===== src/rtl/apb_master_bridge_if.sv =====
// Host request/response channel plus APB master bus for apb_master_bridge.
// The master modport is the bridge view; the slave modport is the host/peripheral side.
interface apb_master_bridge_if #(
  parameter int ADDR_W = 6,
  parameter int DATA_W = 32
);
  logic              req_valid_i;
  logic              req_ready_o;
  logic              req_write_i;
  logic [ADDR_W-1:0] req_addr_i;
  logic [DATA_W-1:0] req_wdata_i;
  logic              rsp_valid_o;
  logic              rsp_ready_i;
  logic [DATA_W-1:0] rsp_rdata_o;
  logic              rsp_err_o;
  logic              psel_o;
  logic              penable_o;
  logic              pwrite_o;
  logic [ADDR_W-1:0] paddr_o;
  logic [DATA_W-1:0] pwdata_o;
  logic [DATA_W-1:0] prdata_i;
  logic              pready_i;
  logic              pslverr_i;

  modport master (
    input  req_valid_i, req_write_i, req_addr_i, req_wdata_i, rsp_ready_i,
    input  prdata_i, pready_i, pslverr_i,
    output req_ready_o, rsp_valid_o, rsp_rdata_o, rsp_err_o,
    output psel_o, penable_o, pwrite_o, paddr_o, pwdata_o
  );

  modport slave (
    output req_valid_i, req_write_i, req_addr_i, req_wdata_i, rsp_ready_i,
    output prdata_i, pready_i, pslverr_i,
    input  req_ready_o, rsp_valid_o, rsp_rdata_o, rsp_err_o,
    input  psel_o, penable_o, pwrite_o, paddr_o, pwdata_o
  );
endinterface


===== src/rtl/apb_master_bridge.sv =====
// Single-outstanding host-to-APB bridge: IDLE -> SETUP -> ACCESS -> RESP, with
// word-alignment check and an ACCESS-phase timeout that aborts a stalled slave.
module apb_master_bridge #(
  parameter int ADDR_W  = 6,
  parameter int DATA_W  = 32,
  parameter int TIMEOUT = 16
) (
  input  logic                clk_i,
  input  logic                resetn_i,
  apb_master_bridge_if.master bus
);

  localparam logic [1:0] ST_IDLE   = 2'd0;
  localparam logic [1:0] ST_SETUP  = 2'd1;
  localparam logic [1:0] ST_ACCESS = 2'd2;
  localparam logic [1:0] ST_RESP   = 2'd3;

  localparam logic [7:0] LAST_WAIT = 8'(TIMEOUT - 1);

  logic [1:0]        state;
  logic [7:0]        wait_cnt;
  logic              psel_q;
  logic              penable_q;
  logic              pwrite_q;
  logic [ADDR_W-1:0] paddr_q;
  logic [DATA_W-1:0] pwdata_q;
  logic [DATA_W-1:0] rdata_q;
  logic              err_q;
  logic              misaligned;
  logic              timeout_hit;

  assign misaligned  = (bus.req_addr_i[1:0] != 2'b00);
  assign timeout_hit = (wait_cnt == LAST_WAIT);

  assign bus.req_ready_o = (state == ST_IDLE);
  assign bus.rsp_valid_o = (state == ST_RESP);
  assign bus.rsp_rdata_o = rdata_q;
  assign bus.rsp_err_o   = err_q;
  assign bus.psel_o      = psel_q;
  assign bus.penable_o   = penable_q;
  assign bus.pwrite_o    = pwrite_q;
  assign bus.paddr_o     = paddr_q;
  assign bus.pwdata_o    = pwdata_q;

  always_ff @(posedge clk_i or negedge resetn_i) begin
    if (!resetn_i) begin
      state     <= ST_IDLE;
      wait_cnt  <= '0;
      psel_q    <= 1'b0;
      penable_q <= 1'b0;
      pwrite_q  <= 1'b0;
      paddr_q   <= '0;
      pwdata_q  <= '0;
      rdata_q   <= '0;
      err_q     <= 1'b0;
    end else begin
      case (state)
        ST_IDLE: begin
          if (bus.req_valid_i) begin
            // Misaligned requests never touch the APB bus, so its address/data hold.
            if (misaligned) begin
              state   <= ST_RESP;
              err_q   <= 1'b1;
              rdata_q <= '0;
            end else begin
              state     <= ST_SETUP;
              paddr_q   <= bus.req_addr_i;
              pwrite_q  <= bus.req_write_i;
              pwdata_q  <= bus.req_wdata_i;
              psel_q    <= 1'b1;
              penable_q <= 1'b0;
              wait_cnt  <= '0;
            end
          end
        end
        ST_SETUP: begin
          penable_q <= 1'b1;
          state     <= ST_ACCESS;
        end
        ST_ACCESS: begin
          // A ready slave on the final allowed cycle still completes normally.
          if (bus.pready_i) begin
            state     <= ST_RESP;
            psel_q    <= 1'b0;
            penable_q <= 1'b0;
            err_q     <= bus.pslverr_i;
            rdata_q   <= pwrite_q ? '0 : bus.prdata_i;
          end else if (timeout_hit) begin
            state     <= ST_RESP;
            psel_q    <= 1'b0;
            penable_q <= 1'b0;
            err_q     <= 1'b1;
            rdata_q   <= '0;
          end else begin
            wait_cnt <= wait_cnt + 8'd1;
          end
        end
        ST_RESP: begin
          if (bus.rsp_ready_i) begin
            state <= ST_IDLE;
          end
        end
        default: begin
          state <= ST_IDLE;
        end
      endcase
    end
  end

endmodule

===== src/flat_wrapper.sv =====
// flat-port wrapper written by rule: the top's interface ports become plain ports
module apb_master_bridge_flat 
#(
  parameter int ADDR_W  = 6,
  parameter int DATA_W  = 32,
  parameter int TIMEOUT = 16
)
  (clk_i, resetn_i, bus_req_valid_i, bus_req_write_i, bus_req_addr_i, bus_req_wdata_i, bus_rsp_ready_i, bus_prdata_i, bus_pready_i, bus_pslverr_i, bus_req_ready_o, bus_rsp_valid_o, bus_rsp_rdata_o, bus_rsp_err_o, bus_psel_o, bus_penable_o, bus_pwrite_o, bus_paddr_o, bus_pwdata_o);
  apb_master_bridge_if #(.ADDR_W(ADDR_W), .DATA_W(DATA_W)) bus_i ();
  input  logic clk_i;
  input  logic resetn_i;
  input wire logic [$bits(bus_i.req_valid_i)-1:0] bus_req_valid_i;
  input wire logic [$bits(bus_i.req_write_i)-1:0] bus_req_write_i;
  input wire logic [$bits(bus_i.req_addr_i)-1:0] bus_req_addr_i;
  input wire logic [$bits(bus_i.req_wdata_i)-1:0] bus_req_wdata_i;
  input wire logic [$bits(bus_i.rsp_ready_i)-1:0] bus_rsp_ready_i;
  input wire logic [$bits(bus_i.prdata_i)-1:0] bus_prdata_i;
  input wire logic [$bits(bus_i.pready_i)-1:0] bus_pready_i;
  input wire logic [$bits(bus_i.pslverr_i)-1:0] bus_pslverr_i;
  output wire logic [$bits(bus_i.req_ready_o)-1:0] bus_req_ready_o;
  output wire logic [$bits(bus_i.rsp_valid_o)-1:0] bus_rsp_valid_o;
  output wire logic [$bits(bus_i.rsp_rdata_o)-1:0] bus_rsp_rdata_o;
  output wire logic [$bits(bus_i.rsp_err_o)-1:0] bus_rsp_err_o;
  output wire logic [$bits(bus_i.psel_o)-1:0] bus_psel_o;
  output wire logic [$bits(bus_i.penable_o)-1:0] bus_penable_o;
  output wire logic [$bits(bus_i.pwrite_o)-1:0] bus_pwrite_o;
  output wire logic [$bits(bus_i.paddr_o)-1:0] bus_paddr_o;
  output wire logic [$bits(bus_i.pwdata_o)-1:0] bus_pwdata_o;
  assign bus_i.req_valid_i = bus_req_valid_i;
  assign bus_i.req_write_i = bus_req_write_i;
  assign bus_i.req_addr_i = bus_req_addr_i;
  assign bus_i.req_wdata_i = bus_req_wdata_i;
  assign bus_i.rsp_ready_i = bus_rsp_ready_i;
  assign bus_i.prdata_i = bus_prdata_i;
  assign bus_i.pready_i = bus_pready_i;
  assign bus_i.pslverr_i = bus_pslverr_i;
  assign bus_req_ready_o = bus_i.req_ready_o;
  assign bus_rsp_valid_o = bus_i.rsp_valid_o;
  assign bus_rsp_rdata_o = bus_i.rsp_rdata_o;
  assign bus_rsp_err_o = bus_i.rsp_err_o;
  assign bus_psel_o = bus_i.psel_o;
  assign bus_penable_o = bus_i.penable_o;
  assign bus_pwrite_o = bus_i.pwrite_o;
  assign bus_paddr_o = bus_i.paddr_o;
  assign bus_pwdata_o = bus_i.pwdata_o;
  apb_master_bridge #(.ADDR_W(ADDR_W), .DATA_W(DATA_W), .TIMEOUT(TIMEOUT)) u_core (.clk_i(clk_i), .resetn_i(resetn_i), .bus(bus_i));
endmodule

===== config.mk =====
export PLATFORM = asap7
export DESIGN_NAME = apb_master_bridge_flat
export DESIGN_NICKNAME = d
export VERILOG_FILES = /design/src/rtl/apb_master_bridge_if.sv /design/src/rtl/apb_master_bridge.sv /design/src/flat_wrapper.sv
export SDC_FILE = /design/constraint.sdc
export NUM_CORES = 1
export LEC_CHECK = 0
export BUFFER_PORTS_ARGS = -buffer_cell BUFx2_ASAP7_75t_R
export CELL_PAD_IN_SITES_DETAIL_PLACEMENT = 1
export CELL_PAD_IN_SITES_GLOBAL_PLACEMENT = 1
export CORE_AREA = 1 1 13.5 13.7
export CORNER = BC
export CTS_BUF_LIST = BUFx4_ASAP7_75t_R BUFx8_ASAP7_75t_R BUFx16f_ASAP7_75t_R
export DETAILED_ROUTE_END_ITERATION = 16
export DIE_AREA = 0 0 14.5 14.7
export GPL_TIMING_DRIVEN = 0
export PLACE_DENSITY = 0.87
export RECOVER_POWER = 25
export SLEW_MARGIN = 20
export SYNTH_ARGS = -nofsm -noshare
export SYNTH_HDL_FRONTEND = slang
export SYNTH_SLANG_ARGS = --single-unit

===== constraint.sdc =====
# times in ps, capacitances in fF
create_clock -name clk_i -period 210 [get_ports clk_i]
set_input_delay 42 -clock clk_i [delete_from_list [all_inputs] [get_ports clk_i]]
set_output_delay 42 -clock clk_i [all_outputs]
set_load 1 [all_outputs]

===== asap7_excerpts/config.mk =====
# Excerpt of asap7/config.mk
# The design's config.mk overrides what is set with ?=.
export DONT_USE_CELLS          = *x1p*_ASAP7* *xp*_ASAP7*
export DONT_USE_CELLS          += SDF* ICG*
export IO_PLACER_H             ?= M4
export IO_PLACER_V             ?= M5
export MIN_ROUTING_LAYER       ?= M2
export MIN_CLK_ROUTING_LAYER   ?= M4
export MAX_ROUTING_LAYER       ?= M7

===== asap7_excerpts/tech.lef =====
# Excerpt of asap7/lef/asap7_tech_1x_201209.lef
LAYER M1
  TYPE ROUTING ;
  DIRECTION VERTICAL ;
  PITCH 0.036 ;
  WIDTH 0.018 ;
END M1
LAYER M2
  TYPE ROUTING ;
  DIRECTION HORIZONTAL ;
  WIDTH 0.018 ;
  PITCH 0.045 0.036 ;
END M2
LAYER M3
  TYPE ROUTING ;
  DIRECTION VERTICAL ;
  PITCH 0.036 ;
  WIDTH 0.018 ;
END M3
LAYER M4
  TYPE ROUTING ;
  DIRECTION HORIZONTAL ;
  PITCH 0.048 ;
  WIDTH 0.024 ;
END M4
LAYER M5
  TYPE ROUTING ;
  DIRECTION VERTICAL ;
  PITCH 0.048 ;
  WIDTH 0.024 ;
END M5
LAYER M6
  TYPE ROUTING ;
  DIRECTION HORIZONTAL ;
  PITCH 0.064 ;
  WIDTH 0.032 ;
END M6
LAYER M7
  TYPE ROUTING ;
  DIRECTION VERTICAL ;
  PITCH 0.064 ;
  WIDTH 0.032 ;
  TYPE ROUTING ;
  DIRECTION VERTICAL ;
END M7
# Excerpt of asap7/lef/asap7sc7p5t_28_R_1x_220121a.lef
SITE asap7sc7p5t
  CLASS CORE ;
  SIZE 0.054 BY 0.270 ;
END asap7sc7p5t

===== asap7_excerpts/setRC.tcl =====
# Excerpt of asap7/setRC.tcl
# kohm/um and fF/um, for estimates until the routed wires are extracted.
set_layer_rc -layer M2 -resistance 4.62311E-02 -capacitance 1.84542E-01
set_layer_rc -layer M3 -resistance 3.63251E-02 -capacitance 1.53955E-01
set_layer_rc -layer M4 -resistance 2.03083E-02 -capacitance 1.89434E-01
set_layer_rc -layer M5 -resistance 1.93005E-02 -capacitance 1.71593E-01
set_layer_rc -layer M6 -resistance 1.18619E-02 -capacitance 1.76146E-01
set_layer_rc -layer M7 -resistance 1.25311E-02 -capacitance 1.47030E-01
set_wire_rc -signal -resistance 3.23151E-02 -capacitance 1.73323E-01
set_wire_rc -clock -resistance 5.13971E-02 -capacitance 1.44549E-01

===== asap7_excerpts/cells.lib =====
/* An excerpt, not the whole library; the values are those that the flow read. It holds, for a
   selection of cell families, the type with the most instances after synthesis. It also covers part
   of the worst setup path after synthesis. Some of that path's arcs have their delay table, with
   only the index points near the path's slews and loads. Where several tables fit an arc's edges,
   the slowest sets its delay; tables that set no delay on this path are left out. Further tables
   are examples, with their first few index points only. Units and nominal conditions, the same in
   each file, are given once. Other cells, attributes and tables are omitted. */
/* asap7/lib/NLDM/asap7sc7p5t_AO_RVT_FF_nldm_211120.lib.gz */
library (asap7sc7p5t_AO_RVT_FF_nldm_211120) {
  delay_model : table_lookup;
  capacitive_load_unit (1,ff);
  leakage_power_unit : "1pW";
  time_unit : "1ps";
  voltage_unit : "1V";
  nom_temperature : 0;
  nom_voltage : 0.77;
  operating_conditions (PVT_0P77V_0C) {
    process : 1;
    temperature : 0;
    voltage : 0.77;
  }
  lu_table_template (delay_template_7x7_x1) {
    variable_1 : input_net_transition;
    variable_2 : total_output_net_capacitance;
  }
  cell (AO21x1_ASAP7_75t_R) {
    area : 0.08748;
    leakage_power () {
      value : 82.0151;
    }
    pin (Y) {
      direction : output;
      function : "(A1 * A2) + (B)";
    }
    pin (A1) {
      direction : input;
      capacitance : 0.620008;
    }
    pin (A2) {
      direction : input;
      capacitance : 0.634173;
    }
    pin (B) {
      direction : input;
      capacitance : 0.634463;
    }
  }
  cell (AO21x2_ASAP7_75t_R) {
    area : 0.10206;
    pin (Y) {
      direction : output;
      function : "(A1 * A2) + (B)";
      timing () {
        related_pin : "A2";
        timing_sense : positive_unate;
        timing_type : combinational;
        cell_fall (delay_template_7x7_x1) {
          index_1 ("5, 10, 20");
          index_2 ("2.88, 5.76");
          values ( \
            "19.2061, 23.3113", \
            "20.5338, 24.6547", \
            "23.5467, 27.6445" \
          );
        }
      }
    }
    pin (A1) {
      direction : input;
      capacitance : 0.619635;
    }
    pin (A2) {
      direction : input;
      capacitance : 0.635558;
    }
    pin (B) {
      direction : input;
      capacitance : 0.635811;
    }
  }
  cell (AO22x2_ASAP7_75t_R) {
    area : 0.1458;
    pin (Y) {
      direction : output;
      function : "(A1 * A2) + (B1 * B2)";
      timing () {
        related_pin : "B1";
        timing_sense : positive_unate;
        timing_type : combinational;
        when : "(!A1 * A2 * B2)";
        cell_fall (delay_template_7x7_x1) {
          index_1 ("5, 10");
          index_2 ("1.44, 2.88");
          values ( \
            "18.8397, 21.364", \
            "20.2553, 22.7792" \
          );
        }
      }
    }
    pin (A1) {
      direction : input;
      capacitance : 0.572704;
    }
    pin (A2) {
      direction : input;
      capacitance : 0.622443;
    }
    pin (B1) {
      direction : input;
      capacitance : 0.609381;
    }
    pin (B2) {
      direction : input;
      capacitance : 0.648766;
    }
  }
}
/* asap7/lib/NLDM/asap7sc7p5t_INVBUF_RVT_FF_nldm_220122.lib.gz */
library (asap7sc7p5t_INVBUF_RVT_FF_nldm_211120) {
  lu_table_template (delay_template_7x7_x1) {
    variable_1 : input_net_transition;
    variable_2 : total_output_net_capacitance;
  }
  power_lut_template (power_template_7x7_x1) {
    variable_1 : input_transition_time;
    variable_2 : total_output_net_capacitance;
  }
  cell (BUFx6f_ASAP7_75t_R) {
    area : 0.1458;
    pin (Y) {
      direction : output;
      function : "A";
      timing () {
        related_pin : "A";
        timing_sense : positive_unate;
        timing_type : combinational;
        cell_fall (delay_template_7x7_x1) {
          index_1 ("5, 10, 20");
          index_2 ("2.88, 5.76, 11.52, 23.04");
          values ( \
            "11.6621, 13.293, 16.0337, 20.8956", \
            "13.3651, 14.9841, 17.745, 22.5971", \
            "16.4406, 18.0847, 20.795, 25.6444" \
          );
        }
      }
    }
    pin (A) {
      direction : input;
      capacitance : 1.33316;
    }
  }
  cell (INVx1_ASAP7_75t_R) {
    area : 0.04374;
    leakage_power () {
      value : 32.6162;
    }
    pin (Y) {
      direction : output;
      function : "!A";
      internal_power () {
        related_pin : "A";
        rise_power (power_template_7x7_x1) {
          index_1 ("5, 10, 20");
          index_2 ("0.72, 1.44, 2.88");
          values ( \
            "0.156114, 0.160783, 0.164614", \
            "0.150311, 0.153121, 0.155965", \
            "0.152338, 0.153436, 0.154352" \
          );
        }
      }
    }
    pin (A) {
      direction : input;
      capacitance : 0.683716;
    }
  }
}
/* asap7/lib/NLDM/asap7sc7p5t_SIMPLE_RVT_FF_nldm_211120.lib.gz */
library (asap7sc7p5t_SIMPLE_RVT_FF_nldm_250407) {
  lu_table_template (delay_template_7x7) {
    variable_1 : input_net_transition;
    variable_2 : total_output_net_capacitance;
  }
  cell (AND2x2_ASAP7_75t_R) {
    area : 0.08748;
    cell_leakage_power : 91.3895;
    leakage_power () {
      value : 91.3895;
    }
    pin (Y) {
      direction : output;
      function : "(A * B)";
    }
    pin (A) {
      direction : input;
      capacitance : 0.565527;
    }
    pin (B) {
      direction : input;
      capacitance : 0.577011;
    }
  }
  cell (OR5x1_ASAP7_75t_R) {
    area : 0.11664;
    pin (Y) {
      direction : output;
      function : "(A) + (B) + (C) + (D) + (E)";
      timing () {
        related_pin : "E";
        timing_sense : positive_unate;
        timing_type : combinational;
        cell_fall (delay_template_7x7) {
          index_1 ("10, 20, 40");
          index_2 ("0.72, 1.44, 2.88");
          values ( \
            "32.3439, 35.5111, 40.6736", \
            "33.7983, 36.968, 42.1233", \
            "36.176, 39.3605, 44.5211" \
          );
        }
      }
    }
    pin (A) {
      direction : input;
      capacitance : 0.56734;
    }
    pin (B) {
      direction : input;
      capacitance : 0.522478;
    }
    pin (C) {
      direction : input;
      capacitance : 0.520474;
    }
    pin (D) {
      direction : input;
      capacitance : 0.52088;
    }
    pin (E) {
      direction : input;
      capacitance : 0.561649;
    }
  }
}
/* asap7/lib/NLDM/asap7sc7p5t_SEQ_RVT_FF_nldm_220123.lib */
library (asap7sc7p5t_SEQ_RVT_FF_nldm_220123) {
  lu_table_template (delay_template_7x7) {
    variable_1 : input_net_transition;
    variable_2 : total_output_net_capacitance;
  }
  power_lut_template (passive_power_template_7x1) {
    variable_1 : input_transition_time;
  }
  cell (DFFASRHQNx1_ASAP7_75t_R) {
    area : 0.37908;
    leakage_power () {
      value : 190.671;
    }
    pin (QN) {
      direction : output;
      function : "IQN";
      timing () {
        related_pin : "CLK";
        timing_sense : non_unate;
        timing_type : rising_edge;
        cell_fall (delay_template_7x7) {
          index_1 ("5, 10");
          index_2 ("2.88, 5.76");
          values ( \
            "46.7566, 56.3899", \
            "48.2945, 57.9249" \
          );
        }
      }
    }
    pin (CLK) {
      direction : input;
      capacitance : 0.503152;
      internal_power () {
        when : "(!D * !RESETN * !SETN * !QN)";
        rise_power (passive_power_template_7x1) {
          index_1 ("5, 10, 20");
          values ( \
            "0.3345, 0.32966, 0.324972" \
          );
        }
      }
    }
    pin (D) {
      direction : input;
      capacitance : 0.623429;
    }
    pin (RESETN) {
      direction : input;
      capacitance : 0.802909;
    }
    pin (SETN) {
      direction : input;
      capacitance : 1.16446;
    }
    ff (IQN,IQNN) {
      clear : "!SETN";
      clocked_on : "CLK";
      next_state : "!D";
      preset : "!RESETN";
    }
  }
}

* Cells and area after synthesis, for the excerpt's cell types *
instances and area
  library cell      count  area (um^2)
  INVx1             88     3.849
  DFFASRHQNx1       84     31.843
  AO21x1            44     3.849
  AND2x2            42     3.674
  AO22x2            29     4.228
  BUFx6f            4      0.583
  OR5x1             2      0.233
  AO21x2            1      0.102
  other types (23)  63     6.430
  all cells         357    54.792

* Worst setup path after synthesis, arc by arc *
No wires, ideal clock.

start of the path
  path type = register to register
  clock arrival at the launching flip-flop = 0.0 ps

arcs
  library cell  arc        edge in and out  input slew (ps)  output load (fF)  cell delay (ps)  arrival at the output (ps)
  DFFASRHQNx1   CLK -> QN  rise -> fall     0.0              4.95              52.2             52.2
  OR4x2         A -> Y     fall -> fall     36.7             2.30              38.2             90.3
  OR5x1         E -> Y     fall -> fall     14.6             1.33              35.7             126.0
  BUFx6f        A -> Y     fall -> fall     14.7             5.72              16.4             142.5
  AO21x2        A2 -> Y    fall -> fall     8.4              5.29              23.6             166.0
  BUFx6f        A -> Y     fall -> fall     17.3             6.51              17.6             183.6
  AO22x2        B1 -> Y    fall -> fall     9.2              0.62              18.6             202.2

at the end point
  arrival time = 202.2 ps
  data required time = 204.7 ps
  setup slack = 2.5 ps

==> impl_metrics.tcl <==
set metrics [dict create \
    status "finished, final reports clean" \
    fill_cells 1085 \
    fin_skew_ps 3.27 \
    path_class "register to register" \
    dpl-instance-area_um2 72.8 \
    p_int_uw 1680 \
    leakage_uw 0.0342 \
    worstPathArrival_ps 251 \
    cts_root_buf "BUFx4" \
    clockPowerShare_pct 14.0 \
    nets 695 \
    avgSynthCellArea_um2 0.153 \
    drc_errors 0 \
    worst_slew_margin_rel_pct 58.4 \
    drt-total-wl_um 1400 \
    wl_m4_um 144 \
    clkTransAtPathRegs_ps 19 \
    synth_top_area_cell "DFFASRHQNx1" \
    synth_cell_types 31 \
    tns_ps 0 \
    power_density_nw_per_um2 34200 \
    sw_frac_of_total_pct 34.6 \
    seqCellArea_um2 31.8 \
    vias 4216 \
    io_pins 153 \
    yosys.area.top_type_share_pct 58.1 \
    routedLengthm2_um 505 \
    cts_buffer_depth 2 \
    endpoint_kind "register" \
    coreArea_um2 155 \
    comb_power_share_pct 47.7 \
    dominantRegCellSynth "DFFASRHQNx1" \
    fmaxAchievable_mhz 4830 \
    hp-class "input pin to asynchronous set/reset pin" \
    slowest_stage "DFFASRHQNx1" \
    synth_area_um2 54.8 \
    multi_input_area_um2 17.5 \
    slowest_delay_ps 45 \
    drv_cap 0 \
    holdWs_ps 2.17 \
    dr_wl_m3_um 674 \
    area_growth_pct 37.2 \
    grt_overflow 0 \
    synthCells 357 \
    drv_slew 0 \
    drt_first_pass_iters 4 \
    ant_nets 0 \
    clock_latency_ps 48 \
    drtIter0Drc 127 \
    rows 46 \
    ys_seq_area_share_pct 58.1 \
    die_h_um 14.7 \
    grt_usage_pct 8.13 \
    setup.worst_path.start_class "register" \
    critical_path.cell_chain "OR4x2 -> OR5x1 -> BUFx6f -> AO21x2 -> BUFx4f -> AO22x2" \
    clkSinkCount 84 \
    switchingPower_uw 889 \
    rsz0062_at_grt "true" \
    synth_warnings 1 \
    drive_above_1_share_pct 44.9 \
    dp_hpwl_um 1110 \
    port_buffers 152 \
    post-route-min-period_ps 207 \
    tightest_slew_ps 133 \
    die_x_um 14.5 \
    viasPerCell 5.90 \
    wl_per_cell_um 1.96 \
    gp_congestion 0.577 \
    die_area_um2 213 \
    grt_pass1_vias 4294 \
    worst-path-max-fanout 8 \
    initial_core_util_pct 35.4 \
    min_period_over_period_pct 98.5 \
    required_ps 254 \
    numCtsBuffers 9 \
    async_reset_ff_share_pct 100 \
    grt_max_degree 35 \
    antenna_cells 0 \
    ys_ff_latch 84 \
    vdd_ir_drop_max_v 0.00654 \
    cts_tree "done" \
    grt_pass1_wl_um 2190 \
    power_frac_seq_pct 38.3 \
    htreeDepth 3 \
    ys_top_cells_by_area "DFFASRHQNx1 (58%), AO22x2 (7.7%), AO21x1 (7.0%)" \
    final_cell_area_um2 75.2 \
    hold_viol_final 0 \
    setup_violations 0 \
]
## path summary, 6_finish.rpt
check | startpoint | end | slack, ps | cells after the start
setup / recovery | u_core.wait_cnt[3] | u_core.bus.rsp_rdata_o[25] | 3 | 6
hold / removal | resetn_i | u_core.bus.rsp_rdata_o[13] | 2 | 1
setup reg to reg | u_core.wait_cnt[3] | u_core.bus.rsp_rdata_o[25] | 3 | 6
hold reg to reg | u_core.bus.psel_o | u_core.bus.psel_o | 39 | 1
max in group asynchronous | resetn_i | u_core.bus.pwdata_o[30] | 115 | 2
min in group clk_i | bus_prdata_i[14] | u_core.bus.rsp_rdata_o[14] | 5 | 2
## layer usage
| layer | track usage (%) | share of wire [%] |
|---|---|---|
| M3 | 16.3 | 48 |
| M6 | 0 | 0 |
| M7 | 0 | 0 |
| M4 | 3.31 | 10 |
| M5 | 3.13 | 5.5 |
| M2 | 17.1 | 36 |
## state kept, by name (all words and copies together), names as in the netlist
signal,cells
u_core.bus.rsp_rdata_o,32
u_core.bus.rsp_err_o,1
u_core.bus.psel_o,1
u_core.bus.pwrite_o,1
u_core.state,2
u_core.bus.pwdata_o,32
u_core.bus.penable_o,1
u_core.wait_cnt,8
u_core.bus.paddr_o,6
## worst max-delay path: cells and delay by family (launching register included)
kind | cells | cell delay [ps]
AOI/OAI and AO/OA | 2 | 50
and+or+nand+nor | 2 | 66
DFF | 1 | 45
buffers and inverters | 2 | 38
## synthesized netlist by cell type (3+ instances only)
cell	instances
BUFx6f	4
INVx1	88
BUFx2	13
AO22x1	3
AND2x2	42
AO21x1	44
DFFASRHQNx1	84
AOI21x1	3
NOR2x1	6
AO22x2	29
OAI21x1	3
OR3x1	4
NAND2x1	3
AND3x1	8
## area by class of cell
cell class / count / share of cell area [%]
plain buffers: 17 / 2.04
clock buffers: 12 / 1.73
clock inverters: 4 / 0.388
inverters: 88 / 5.12
multi-input cells: 167 / 23.3
flip-flops and latches: 84 / 42.4
well taps: 92 / 3.57
tie cells: 84 / 4.89
repair buffers: 167 / 16.6
## placed cells by master, fill, tap and decap left out, drive strengths merged
cell type,n
AOI21,3
OR5,2
OR3,5
AO221,2
DFFASRHQN,84
OA211,1
OA21,1
NAND3,1
AO21,45
TIEHI,84
AND4,2
BUF,196
AOI221,1
OAI22,1
OR4,4
AO22,32
OAI21,3
INV,92
NAND2,3
OR2,2
AND2,42
AND3,8
OA31,1
AOI211,1
NOR2,6
AOI22,1
## logic make-up after synthesis
group                  after synthesis  synth area share [%]
and+or+nand+nor                     75                  12.5
buffers and inverters              105                  9.82
DFF                                 84                  58.1
other                                1                0.0798
AOI/OAI and AO/OA                   92                  19.5
## power by group through the flow
stage | clock [uW] | sequential (uW) | combinational, uW
3_5_place_dp | 0 | 1020 | 1130
4_1_cts | 368 | 985 | 1180
5_1_grt | 387 | 994 | 1290
2_1_floorplan | 0 | 1000 | 742
6_report | 360 | 984 | 1230
3_3_place_gp | 0 | 1010 | 1110
## per-stage QoR
stage,setup slack (ps),power (uW),instances,utilization [%]
final,3.17,2570,715,48.5
after floorplan,2.50,1740,440,-
after global routing,-0.660,2670,715,48.5
after CTS,1.17,2530,707,48.3
after detailed placement,-13.1,2150,686,47.0
after global placement,-11.1,2120,684,46.6
## timing repair
action,in CTS,in global routing
pin swaps,0,8
hold buffers,1,0
setup endpoints to repair,35,31
cloned,0,3
gates resized for setup,0,6
hold endpoints to repair,1,0
setup buffers,4,5
Note: power is estimated with default switching activity, not from simulation.
